File: src/rtl/serial_subtractor_pkg.sv
// Shared definitions for the bit-serial subtractor: state encoding and default width.
package serial_subtractor_pkg;

  localparam int unsigned DEFAULT_WIDTH = 4;

  typedef enum logic [1:0] {
    IDLE  = 2'd0,
    SHIFT = 2'd1,
    DONE  = 2'd2
  } state_t;

endpackage

File: src/rtl/serial_subtractor_full_subtractor.sv
// Single-bit full-subtractor cell, purely combinational.
module full_subtractor (
  output logic d,
  output logic br_out,
  input  logic a,
  input  logic b,
  input  logic br_in
);

  assign d      = a ^ b ^ br_in;
  assign br_out = (~a & b) | (~(a ^ b) & br_in);

endmodule

File: src/rtl/serial_subtractor.sv
// Bit-serial subtractor: one full-subtractor cell processes A - B - bin LSB first,
// one bit per clock, and publishes D/bout when the last bit is done.
module serial_subtractor
  import serial_subtractor_pkg::*;
#(
  parameter int unsigned WIDTH = DEFAULT_WIDTH
) (
  input  logic             clk,
  input  logic             rst,
  input  logic             start,
  input  logic [WIDTH-1:0] A,
  input  logic [WIDTH-1:0] B,
  input  logic             bin,
  output logic             busy,
  output logic             done,
  output logic [WIDTH-1:0] D,
  output logic             bout
);

  localparam int unsigned CW = (WIDTH > 1) ? $clog2(WIDTH) : 1;

  state_t           state;
  state_t           state_next;
  logic [WIDTH-1:0] a_sr;
  logic [WIDTH-1:0] b_sr;
  logic [WIDTH-1:0] res_sr;
  logic [WIDTH-1:0] res_shifted;
  logic             br;
  logic [CW-1:0]    cnt;
  logic             cell_d;
  logic             cell_br;
  logic             last_bit;

  full_subtractor u_cell (
    .d      (cell_d),
    .br_out (cell_br),
    .a      (a_sr[0]),
    .b      (b_sr[0]),
    .br_in  (br)
  );

  assign last_bit    = (cnt == CW'(WIDTH - 1));
  assign res_shifted = {cell_d, res_sr[WIDTH-1:1]};

  // State register
  always_ff @(posedge clk) begin
    if (rst) begin
      state <= IDLE;
    end else begin
      state <= state_next;
    end
  end

  // Next-state logic
  always_comb begin
    state_next = state;
    case (state)
      IDLE:    if (start) state_next = SHIFT;
      SHIFT:   if (last_bit) state_next = DONE;
      DONE:    state_next = IDLE;
      default: state_next = IDLE;
    endcase
  end

  // Datapath and registered status outputs
  always_ff @(posedge clk) begin
    if (rst) begin
      a_sr   <= '0;
      b_sr   <= '0;
      res_sr <= '0;
      br     <= 1'b0;
      cnt    <= '0;
      D      <= '0;
      bout   <= 1'b0;
      busy   <= 1'b0;
      done   <= 1'b0;
    end else begin
      busy <= (state_next == SHIFT);
      done <= (state_next == DONE);
      case (state)
        IDLE: begin
          if (start) begin
            a_sr   <= A;
            b_sr   <= B;
            br     <= bin;
            cnt    <= '0;
            res_sr <= '0;
          end
        end
        SHIFT: begin
          a_sr   <= a_sr >> 1;
          b_sr   <= b_sr >> 1;
          br     <= cell_br;
          res_sr <= res_shifted;
          cnt    <= cnt + CW'(1);
          // The final bit completes the result; publish it in the same edge.
          if (last_bit) begin
            D    <= res_shifted;
            bout <= cell_br;
          end
        end
        default: ;
      endcase
    end
  end

endmodule

File: config.mk
export PLATFORM = ihp-sg13g2
export DESIGN_NAME = serial_subtractor
export DESIGN_NICKNAME = d
export VERILOG_FILES = /design/src/rtl/serial_subtractor_pkg.sv /design/src/rtl/serial_subtractor_full_subtractor.sv /design/src/rtl/serial_subtractor.sv
export SDC_FILE = /design/constraint.sdc
export NUM_CORES = 1
export LEC_CHECK = 0
export BUFFER_PORTS_ARGS = -buffer_cell sg13g2_buf_2
export CORE_MARGIN = 22
export CORE_UTILIZATION = 30
export CTS_BUF_LIST = sg13g2_buf_16
export DETAILED_ROUTE_END_ITERATION = 10
export HOLD_SLACK_MARGIN = 0.08
export SLEW_MARGIN = 0
export SYNTH_ARGS = -nofsm -noshare
export SYNTH_HDL_FRONTEND = slang
export SYNTH_SLANG_ARGS = --single-unit
File: constraint.sdc
create_clock -name clk -period 2.05 [get_ports clk]
set_input_delay 0.205 -clock clk [delete_from_list [all_inputs] [get_ports clk]]
set_output_delay 0.205 -clock clk [all_outputs]
set_load 0.05 [all_outputs]
Yosys cells after proc, flatten, opt, wreduce, memory -nomap -nowiden. Cells that the tools add are included.

Reduce and logical (&&, ||, !) cells: 4. Multiplexer cells: 13. $add $sub $neg: 1. Bitwise logic cells: 7. Eq/ne operators: 5.

Operators with widths (count): one-hot mux 4 bit (2 select lines) (3); 2-to-1 mux 4 bit (3); one-hot mux 2 bit (2 select lines) (2); 2-to-1 mux 2 bit (3); equality test 2 x 1 -> 1 bit, second input constant (2); equality test 2 bit, second input constant (2); AND reduction 2 bit (2); adder 2 x 1 -> 2 bit, second input constant (1); AND 1 bit (2); logical NOT 2 bit (1); != test 2 bit, second input constant (1); NOT 1 bit (2); one-hot mux 1 bit (2 select lines) (1); nonzero test 2 bit (1); bitwise XOR 1 bit (2); 2-to-1 mux 1 bit (1); bitwise OR 1 bit (1).

Word-level logic and storage cells: 40. Register bits: 24. Output and inout port bits: 7. Bits of input ports: 12.

Logic depth before layout (Yosys ltp). Gate-level depths: netlist of the first run.

Depth after elaboration: 5. Mapped depth: 6. Depth with buffers taken out: 4.

Modules after synthesis. From an unflattened synthesis of the first run, not the netlist that was laid out.

Cells, all modules: 113. Area, all modules: 2012.1 µm².

By module, submodules not included: serial_subtractor (area each 1959.5 µm², cells each 108, sequential area each 1028.8 µm², instances 1); full_subtractor (area each 52.6 µm², cells each 5, sequential area each 0.0 µm², instances 1).

Worst setup path after synthesis of the first run. OpenSTA, ideal clock, no wires.

Kind: reg-to-reg. Start point: register state[0]. End point: register bout. Stages on the path, launching flop included: 7. Arrival: 0.944 ns. Clock period less this slack: 1.069 ns. Data required time: 1.926 ns. Path buffers: 2. Setup slack: 0.981 ns. Library setup time: 0.124 ns. Cells stage by stage: dfrbpq_1 -> buf_8 -> nor2b_2 -> and3_1 -> buf_2 -> o21ai_1 -> a21oi_1.

Longest elaborated chain between the ends: 2.

RTL lines: start, declared (RTL line serial_subtractor.sv:22) `state_t state;`; start signal, assigned (RTL line serial_subtractor.sv:50) `state <= state_next;`; equality test 2 x 1 -> 1 bit (RTL line serial_subtractor.sv:80) `case (state)`; AND reduction 2 bit (no line); end signal, assigned (RTL line serial_subtractor.sv:99) `bout <= cell_br;`; end, declared (RTL line serial_subtractor.sv:17) `output logic bout`.

No other way between the ends. A chain may end at the register's enable or synchronous reset.

Worst setup path after layout of the first run.
Start point: register state[0]. End point: register cnt[0].

Longest elaborated chain between the ends: 3. Elaborated cells on any way between the ends: 6. Those cells by class: eq/ne: 2; mux: 1; reduce/logical: 3.

RTL lines: equality test 2 x 1 -> 1 bit or logical NOT 2 bit (tied branches) (RTL line serial_subtractor.sv:80); nonzero test 2 bit (no line) or != test 2 bit (tied branches); AND reduction 2 bit (no line); end signal, assigned (RTL line serial_subtractor.sv:95) `cnt <= cnt + CW'(1);`; end, declared (RTL line serial_subtractor.sv:29) `logic [CW-1:0] cnt;`.

Several ways; a longest one is shown, not always the timed one.

==> flow_summary_export.csv, run 1 <==
group,metric,value,unit
clock_tree,postCtsSetupBuffers,0,
timing,fin_crit,1180,ps
placement,gp_congestion,0.461,
detailed_routing,wl_per_cell,21.2,um
power,p_int,962,uW
setup_path,cp_max_fo,7,
timing,rsz0062_at_grt,"false",
detailed_routing,vias,799,
placement,hpwlAfterDp,2.54,mm
clock_tree,worstSkewPairLatency,130,ps
clock_tree,cts_resized,0,
timing,finClkSkew,0.803,ps
final_layout,drive_above_1_share,0.160,
power,pwr-share-clk,0.430,
logic_synthesis,synthFlopType,"dfrbpq_1",
logic_synthesis,synthXorXnorAreaFrac,0.0162,
timing,timing.final.max_slew_violations,0,
die,n_tap_cell,0,
clock_tree,holdBufCountCts,0,
die,initial_core_util,0.307,
timing,max_freq,0.847,GHz
final_layout,fin_area,0.00231,mm2
logic_synthesis,syn_area,0.00180,mm2
final_layout,nFillCells,381,
timing,setup_violations,0,
clock_tree,cts_root_buf,"buf_16",
power,swShare,0.155,
power,ir_worst_vdd,1.56,mV
die,die_h,121,um
timing,fin_crit_sh,0.576,
setup_path,cp_top_family,"buffers and inverters",
detailed_routing,wirelength,3.19,mm
logic_synthesis,synth.avg_cell_area,17.3,um2
clock_tree,cts_tree,"built",
flow_run,cap_violations,0,
clock_tree,cts_buffer_depth,2,
clock_tree,htree_num_levels,2,
setup_path,required,2060,ps
final_layout,area_delta_synth_final,28.8,%
final_layout,instances_no_fill,150,
detailed_routing,drc_errors,0,
final_layout,fin_nets,161,
global_route,grt_usage,0.0326,
final_layout,final_util,0.396,
final_layout,diodes,0,
die,ios,19,
timing,worstMarginPinSlew,225,ps
logic_synthesis,yosys.area_share.simple,0.169,
global_route,grt_pass1_vias,813,
detailed_routing,dr.pass1.iters,4,
global_route,grt_pass1_wl,5.06,mm
setup_path,worstPathArrival,1190,ps
final_layout,register_area,0.00103,mm2
logic_synthesis,ys_seq_elements,21,
detailed_routing,drtIter0Drc,28,
hold_path,worstHoldPathType,"in2reg",
die,die_width,121,um
logic_synthesis,synth_comb_area_leader,"simple AND/OR/NAND/NOR gates",
timing,finalHoldViolCount,0,
logic_synthesis,synth_warnings,1,
logic_synthesis,synth_cell_types,21,
setup_path,timing.critical_path.buf_inv,3,
setup_path,worstPathCellList,"buf_1, o21ai_1, buf_1, buf_1, a21oi_1, nor2_1",
logic_synthesis,synth-compound-area-share,0.166,
logic_synthesis,synth_mux_area_frac,0,
global_route,grt_max_degree,9,
power,leakagePower,230,nW
logic_synthesis,ys_seq_area_frac,0.573,
outcome,outcome,"finished, final reports clean",
power,p_sw,177,uW
clock_tree,cts-buffers-inserted,5,
timing,maxSlewHeadroom,0.910,
setup_path,cpPeakStageDelay,210,ps
global_route,antenna_found_initial,0,
setup_path,critical_path_class,"reg2reg",
power,p_comb_frac,0.054,
timing,finalSetupTns,0,ps
detailed_routing,ant_nets,0,
die,rows,20,
power,powerDensity,493,mW/mm2
setup_path,critPathCaptureType,"flip-flop",
setup_path,cpMostUsedCell,"buf_1",
clock_tree,clkSinkCount,21,
logic_synthesis,netlist_instances,104,
power,seqPwrFrac,0.515,
global_route,grt_overflow_total,0,
placement,portBuffers,18,
die,core,0.00584,mm2
clock_tree,clk_pin_slew_worst_paths,20,ps
detailed_routing,viasPerCell,5.33,
setup_path,start_kind,"flip-flop",
placement,place_inst,142,
setup_path,cp_slowest_cell,"o21ai_1",
die,die_area,0.0147,mm2
final_layout,multi_input_area,630,um2
timing,drv_fanout,0,
placement,dpl_cell_area,0.00207,mm2
[synth_stat cells, types with 6 or more instances]
master	count	area, um2
o21ai_1	10	90.7
dfrbpq_1	21	1030
a221oi_1	6	87.1
nor2_1	10	72.6
nand2b_1	6	54.4
a21oi_1	6	54.4
inv_1	11	59.9
nand2_1	10	72.6
a22oi_1	6	65.1
[cells in the final DEF, fill, tap and decap left out, drive strengths merged]
cell    instances
nor3            2
xnor2           2
o21ai          10
nor2           10
tiehi          21
a21oi           6
buf            28
a22oi           6
nor4            1
dfrbpq         21
and3            2
nand2          10
and2            1
nor2b           3
a221oi          6
nand2b          6
nand3           1
inv            14
[registers in the layout, indices dropped and copies added, names as in the netlist]
register,count
res_sr,3
br,1
done,1
a_sr,4
bout,1
D,4
state,1
b_sr,4
cnt,2
[power groups by stage]
stage          clock, mW  combinational, mW  sequential, mW
2_1_floorplan          0             0.0452           0.591
3_3_place_gp           0             0.0586           0.591
3_5_place_dp           0             0.0604           0.591
4_1_cts            0.496             0.0609           0.588
5_1_grt            0.510             0.0701           0.589
6_report           0.491             0.0618           0.588
[worst register-to-register path: stages (launching register included)]
cell and delay, ps:
dfrbpq_1 190, buf_1 140, o21ai_1 210, buf_1 180, buf_1 170, a21oi_1 100
nor2_1 70
[layout make-up]
type,instances,share of cell area
Sequential cell,21,0.445
Clock buffer,5,0.0980
Timing Repair Buffer,23,0.0863
Tie cell,21,0.0659
Clock inverter,3,0.00706
Multi-Input combinational cell,66,0.272
Inverter,11,0.0259
[worst paths after layout]
kind	startpoint	to	slack, ps	depth (start not counted)
max	state[0]	cnt[0]	870	6
min	rst	D[2]	240	2
max reg2reg	state[0]	cnt[0]	870	6
min reg2reg	a_sr[2]	a_sr[2]	300	2
[metal layers]
| layer | vias up | routed length [um] | global-route usage |
|---|---|---|---|
| Metal5 | - | 0 | 0 |
| Metal4 | 0 | 55 | 0 |
| Metal3 | 16 | 1180 | 0.0416 |
| Metal2 | 340 | 1950 | 0.0961 |
| Metal1 | 443 | - | - |
[metrics by stage]
| step | hold WS [ps] | worst slack, ps | power [mW] |
|---|---|---|---|
| CTS | 235 | 870 | 1.14 |
| floorplan | 274 | 981 | 0.636 |
| finish | 238 | 870 | 1.14 |
| global placement | 285 | 958 | 0.649 |
| detailed placement | 293 | 889 | 0.652 |
| global route | 240 | 743 | 1.17 |
[kinds of logic after synthesis]
family	after synthesis
other cells	1
simple gates	36
xor+xnor	2
flops	21
compound gates	28
buf+inv	16
Note: power is estimated with default switching activity, not from simulation.
==> run 2, diff against run 1 <==
--- a/config.mk
+++ b/config.mk
@@ -5,6 +5,7 @@
 export SDC_FILE = /design/constraint.sdc
 export NUM_CORES = 1
 export LEC_CHECK = 0
+export ABC_AREA = 1
 export BUFFER_PORTS_ARGS = -buffer_cell sg13g2_buf_2
 export CORE_MARGIN = 22
 export CORE_UTILIZATION = 30
==> constraint.sdc (replaced) <==
create_clock -name clk -period 1.05 [get_ports clk]
set_input_delay 0.105 -clock clk [delete_from_list [all_inputs] [get_ports clk]]
set_output_delay 0.105 -clock clk [all_outputs]
set_load 0.05 [all_outputs]
==> run 2 against run 1 <==
  * First-iteration DRC count is 50% higher
  * Area after synthesis fell by 2.9%
  * Power up 95%
  * Combinational power is 89% higher
  * Setup slack worse by 770 ps
  * Clock skew grew 0.77 ps
==> flow_summary_export.csv, run 2 <==
group,metric,value,unit
detailed_routing,metal2_length,1.98,mm
flow_run,cap_violations,0,
global_route,antenna_found_initial,0,
detailed_routing,wl_metal4,24,um
timing,finalHoldViolCount,0,
logic_synthesis,synth_cell_types,19,
final_layout,instances_no_fill,154,
final_layout,final_cell_mix,"dfrbpq_1 (21), tiehi (21), buf_2 (19), nor2_1 (15), inv_1 (14)",
timing,setup_violations,0,
die,die_width,120,um
timing,fin_crit_sh,0.907,
clock_tree,worstSkewPairLatency,130,ps
detailed_routing,drc_errors,0,
power,powerDensity,964,mW/mm2
detailed_routing,dr.pass1.iters,4,
logic_synthesis,synthFlopType,"dfrbpq_1",
detailed_routing,drtIter0Drc,42,
final_layout,fin_area,0.00231,mm2
final_layout,diodes,0,
die,die_area,0.0145,mm2
placement,dpl_cell_area,0.00206,mm2
setup_path,critPathCaptureType,"flip-flop",
timing,finClkSkew,1.58,ps
placement,hpwlAfterDp,2.48,mm
detailed_routing,wl_per_cell,21.2,um
logic_synthesis,ys_seq_elements,21,
hold_path,worstHoldPathType,"in2reg",
final_layout,nFillCells,350,
global_route,grt_pass1_wl,5.00,mm
final_layout,area_delta_synth_final,32.4,%
final_layout,largestRegisters,"D (4), a_sr (4), b_sr (4)",
logic_synthesis,synth.largest_area_cell,"dfrbpq_1",
final_layout,drive_above_1_share,0.201,
global_route,grt_overflow_total,0,
timing,maxSlewHeadroom,0.903,
logic_synthesis,ys_seq_area_frac,0.590,
detailed_routing,wirelength,3.27,mm
global_route,grt_pass1_vias,759,
placement,portBuffers,18,
setup_path,start_kind,"flip-flop",
clock_tree,cts_root_buf,"buf_16",
setup_path,timing.critical_path.buf_inv,3,
clock_tree,cts_buffer_depth,2,
die,n_tap_cell,0,
power,ir_worst_vdd,7.64,mV
logic_synthesis,syn_area,0.00174,mm2
die,die_h,120,um
logic_synthesis,netlist_instances,106,
logic_synthesis,synth.top_cells.by_count,"dfrbpq_1 (21), nor2_1 (16), a21oi_1 (12)",
die,initial_core_util,0.320,
setup_path,worstPathCellList,"inv_2, nor2_2, inv_4, nor2_2, buf_1, o21ai_1, a21oi_1",
logic_synthesis,synth_top_area_share,0.590,
setup_path,critical_path_class,"reg2reg",
detailed_routing,viasPerCell,5.01,
detailed_routing,vias,771,
detailed_routing,dr_wl_metal3,1.26,mm
setup_path,worstPathArrival,960,ps
die,rows,19,
clock_tree,postCtsSetupBuffers,0,
logic_synthesis,synth.avg_cell_area,16.4,um2
placement,gp_congestion,0.497,
setup_path,cp_slowest_cell,"dfrbpq_1",
clock_tree,cts-buffers-inserted,5,
timing,max_freq,1.05,GHz
outcome,outcome,"finished, final reports clean",
timing,timing.final.max_slew_violations,0,
setup_path,cp_top_family,"buffers and inverters",
logic_synthesis,yosys-top-cells-area,"dfrbpq_1 (59%), nor2_1 (6.7%), a21oi_1 (6.2%), o21ai_1 (5.7%), nand2_1 (4.6%)",
setup_path,required,1060,ps
timing,worstMarginPinSlew,243,ps
timing,drv_fanout,0,
setup_path,cp_max_fo,8,
setup_path,cpPeakStageDelay,210,ps
final_layout,fin_nets,165,
detailed_routing,ant_nets,0,
setup_path,cpMostUsedCell,"nor2_2",
logic_synthesis,yosysMostFrequentCell,"dfrbpq_1",
placement,place_inst,146,
timing,fin_crit,952,ps
clock_tree,clkSinkCount,21,
die,ios,19,
global_route,grt_max_degree,9,
clock_tree,htree_num_levels,2,
timing,finalSetupTns,0,ps
power,leakagePower,203,nW
global_route,grt_usage,0.0342,
timing,rsz0062_at_grt,"false",
clock_tree,clk_pin_slew_worst_paths,20,ps
logic_synthesis,synth_warnings,1,
clock_tree,cts_tree,"built",
die,core,0.00545,mm2
[run 2: cell count changes in the layout (fill, tap and decap cells not counted), moves of 2 or more]
cell      delta
a21oi_1      +6
nand2b_1     -6
a221oi_1     -5
nor2_1       +5
nor2_2       +3
and3_1       -2
inv_2        +2
[run 2: final timing paths]
path | start | endpoint | slack (ps) | depth (start not counted)
hold reg to reg | res_sr[1] | D[0] | 290 | 2
setup reg to reg | state[0] | D[1] | 100 | 7
setup / recovery | state[0] | D[1] | 100 | 7
hold / removal | rst | res_sr[3] | 140 | 2
[run 2: timing repair]
action,4_1_cts,5_1_grt
gates resized for setup,0,1
hold buffers,0,0
endpoints found under the setup margin,0,6
[run 2: area by class of cell]
type	count	area, um2	share of cell area
repair buffers	23	201	0.0873
flip-flops and latches	21	1030	0.446
clock inverters	3	16.3	0.00708
multi-input cells	67	597	0.259
tie cells	21	152	0.0660
clock buffers	5	227	0.0983
inverters	14	85.3	0.0369
[run 2: logic make-up after synthesis]
group / Yosys count / synth area share
xor+xnor: 1 / 0.00833
compound gates: 31 / 0.172
other cells: 1 / 0.00416
buf+inv: 17 / 0.0656
flops: 21 / 0.590
simple gates: 35 / 0.160
[run 2: stage by stage]
step                      utilization  hold slack [ps]  worst slack, ps  total power [mW]
after floorplan                     -              219             19.4              1.23
after global routing            0.424              150             16.4              2.29
final                           0.424              140             98.0              2.23
after global placement          0.378              274              138              1.26
after detailed placement        0.378              284             84.8              1.26
after CTS                       0.423              137             77.9              2.23
[run 2: report_power, final]
| group | total [mW] | switching [mW] | internal [mW] |
|---|---|---|---|
| Sequential | 1.14 | 0.0169 | 1.13 |
| Combinational | 0.117 | 0.0749 | 0.0420 |
| Clock | 0.964 | 0.263 | 0.701 |
| Total | 2.23 | 0.354 | 1.87 |
[run 2: routing by layer]
metal,global-route usage,share of wire
Metal5,0,0
Metal4,0,0.0074
Metal3,0.0459,0.39
Metal2,0.0978,0.61
==> run 3, diff against run 2 <==
--- a/config.mk
+++ b/config.mk
@@ -12,6 +12,7 @@
 export CTS_BUF_LIST = sg13g2_buf_16
 export DETAILED_ROUTE_END_ITERATION = 10
 export HOLD_SLACK_MARGIN = 0.08
+export PLACE_DENSITY = 0.55
 export SLEW_MARGIN = 0
 export SYNTH_ARGS = -nofsm -noshare
 export SYNTH_HDL_FRONTEND = slang
==> run 3 against run 2 <==
  * Core utilization grew 0.37 points
  * Sequential power is essentially flat
  * Register-to-register slack is essentially flat
  * Critical path depth is the same
  * Critical path type unchanged
==> flow_summary_export.csv, run 3 (synthesis results as in run 2) <==
group,metric,value,unit
die,rows,19,
timing,fin_crit_sh,0.894,
power,finalPower,2.23,mW
global_route,grt_use_metal2,0.0795,
power,swShare,0.159,
placement,portBuffers,18,
global_route,grt_use_metal3,0.0504,
outcome,outcome,"finished, final reports clean",
clock_tree,clk_pin_slew_worst_paths,20,ps
final_layout,drive_above_1_share,0.191,
setup_path,required,1060,ps
clock_tree,cts_tree,"built",
power,p_comb_frac,0.053,
setup_path,cp_slowest_cell,"dfrbpq_1",
final_layout,fin_nets,168,
detailed_routing,dr.pass1.iters,4,
global_route,grt_max_degree,9,
timing,max_freq,1.07,GHz
global_route,grt_usage,0.0316,
clock_tree,worstSkewPairLatency,130,ps
setup_path,timing.critical_path.buf_inv,4,
setup_path,worstPathArrival,950,ps
die,core,0.00545,mm2
placement,hpwlAfterDp,2.55,mm
timing,drv_fanout,0,
global_route,grt_pass1_wl,4.77,mm
detailed_routing,viasPerCell,4.95,
clock_tree,cts-buffers-inserted,5,
die,die_area,0.0145,mm2
detailed_routing,drtIter0Drc,17,
power,p_sw,353,uW
power,seqPwrFrac,0.514,
flow_run,cap_violations,0,
placement,dpl_cell_area,0.00208,mm2
setup_path,r2r_cells,7,
power,leakagePower,203,nW
die,die_h,120,um
clock_tree,htree_num_levels,2,
timing,worstMarginPinSlew,152,ps
setup_path,critPathCaptureType,"flip-flop",
timing,finClkSkew,2.02,ps
timing,setup_slack,111,ps
die,die_width,120,um
placement,place_inst,149,
timing,maxSlewHeadroom,0.939,
timing,fin_hold_ws,113,ps
clock_tree,postCtsSetupBuffers,0,
final_layout,diodes,0,
final_layout,final_util,0.427,
placement,gp_congestion,0.485,
detailed_routing,wirelength,3.12,mm
timing,timing.final.max_slew_violations,0,
setup_path,critical_path_class,"reg2reg",
final_layout,fin_area,0.00233,mm2
timing,fin_crit,939,ps
global_route,grt_pass1_vias,780,
power,p_int,1.87,mW
detailed_routing,ant_nets,0,
power,powerDensity,956,mW/mm2
final_layout,instances_no_fill,157,
final_layout,area_delta_synth_final,33.5,%
placement,pre_cts_ws,51.5,ps
final_layout,largestRegisters,"D (4), a_sr (4), b_sr (4)",
power,ir_worst_vdd,5.29,mV
detailed_routing,drc_errors,0,
global_route,antenna_found_initial,0,
setup_path,cpPeakStageDelay,210,ps
die,n_tap_cell,0,
setup_path,cp_max_fo,8,
timing,rsz0062_at_grt,"false",
hold_path,hold_depth,2,
die,ios,19,
clock_tree,cts_buffer_depth,2,
setup_path,cp_top_family,"buffers and inverters",
power,pwr-share-clk,0.433,
global_route,grtUsagemetal4,0,
hold_path,worstHoldPathType,"in2reg",
setup_path,start_kind,"flip-flop",
timing,finalHoldViolCount,0,
clock_tree,cts_root_buf,"buf_16",
detailed_routing,vias,777,
final_layout,final_cell_mix,"dfrbpq_1 (21), tiehi (21), buf_2 (18), nor2_1 (15), inv_1 (14)",
global_route,grt-busiest-layer,"Metal2",
clock_tree,clkSinkCount,21,
die,initial_core_util,0.320,
setup_path,worstPathCellList,"inv_2, nor2_2, inv_4, nor2_2, buf_1, buf_1, a21oi_1",
global_route,grt_overflow_total,0,
timing,finalSetupTns,0,ps
setup_path,path_depth,7,
timing,setup_violations,0,
detailed_routing,wl_per_cell,19.9,um
run 3: cell types whose count changed in the layout (fill, tap and decap cells not counted), sizes merged:
cell	before	now
buf	28	31
run 3: what timing repair did:
action / CTS / global route
hold buffers: 0 / 0
endpoints found under the setup margin: 0 / 6
resized for setup: 0 / 1
run 3: worst register-to-register path: stages, from the launching register on:
cell and delay [ps]:
dfrbpq_1 210, inv_2 50, nor2_2 120, inv_4 50, nor2_2 60, buf_1 160
buf_1 110, a21oi_1 60
run 3: per-layer routing:
metal | routed length (um) | vias to the layer above
Metal5 | 0 | -
Metal4 | 8 | 0
Metal3 | 1390 | 2
Metal2 | 1720 | 326
Metal1 | - | 449
run 3: power by group through the flow:
stage | Combinational, mW | Sequential [mW] | Clock, mW
3_3_place_gp | 0.116 | 1.15 | 0
4_1_cts | 0.118 | 1.14 | 0.983
5_1_grt | 0.133 | 1.15 | 1.01
6_report | 0.118 | 1.14 | 0.963
3_5_place_dp | 0.118 | 1.15 | 0
2_1_floorplan | 0.0738 | 1.15 | 0
run 3: area by class of cell:
type	instances	area (um2)
Fill cell	352	3120
Sequential cell	21	1030
Multi-Input combinational cell	67	597
Clock inverter	3	16.3
Tie cell	21	152
Timing Repair Buffer	26	221
Clock buffer	5	227
Inverter	14	85.3
run 3: path summary, 6_finish.rpt:
path                                 from  endpoint  slack, ps
worst max-delay path             state[0]      D[1]        110
worst min-delay path                  rst   b_sr[0]        110
worst max register to register   state[0]      D[1]        110
worst min register to register  res_sr[1]      D[0]        280
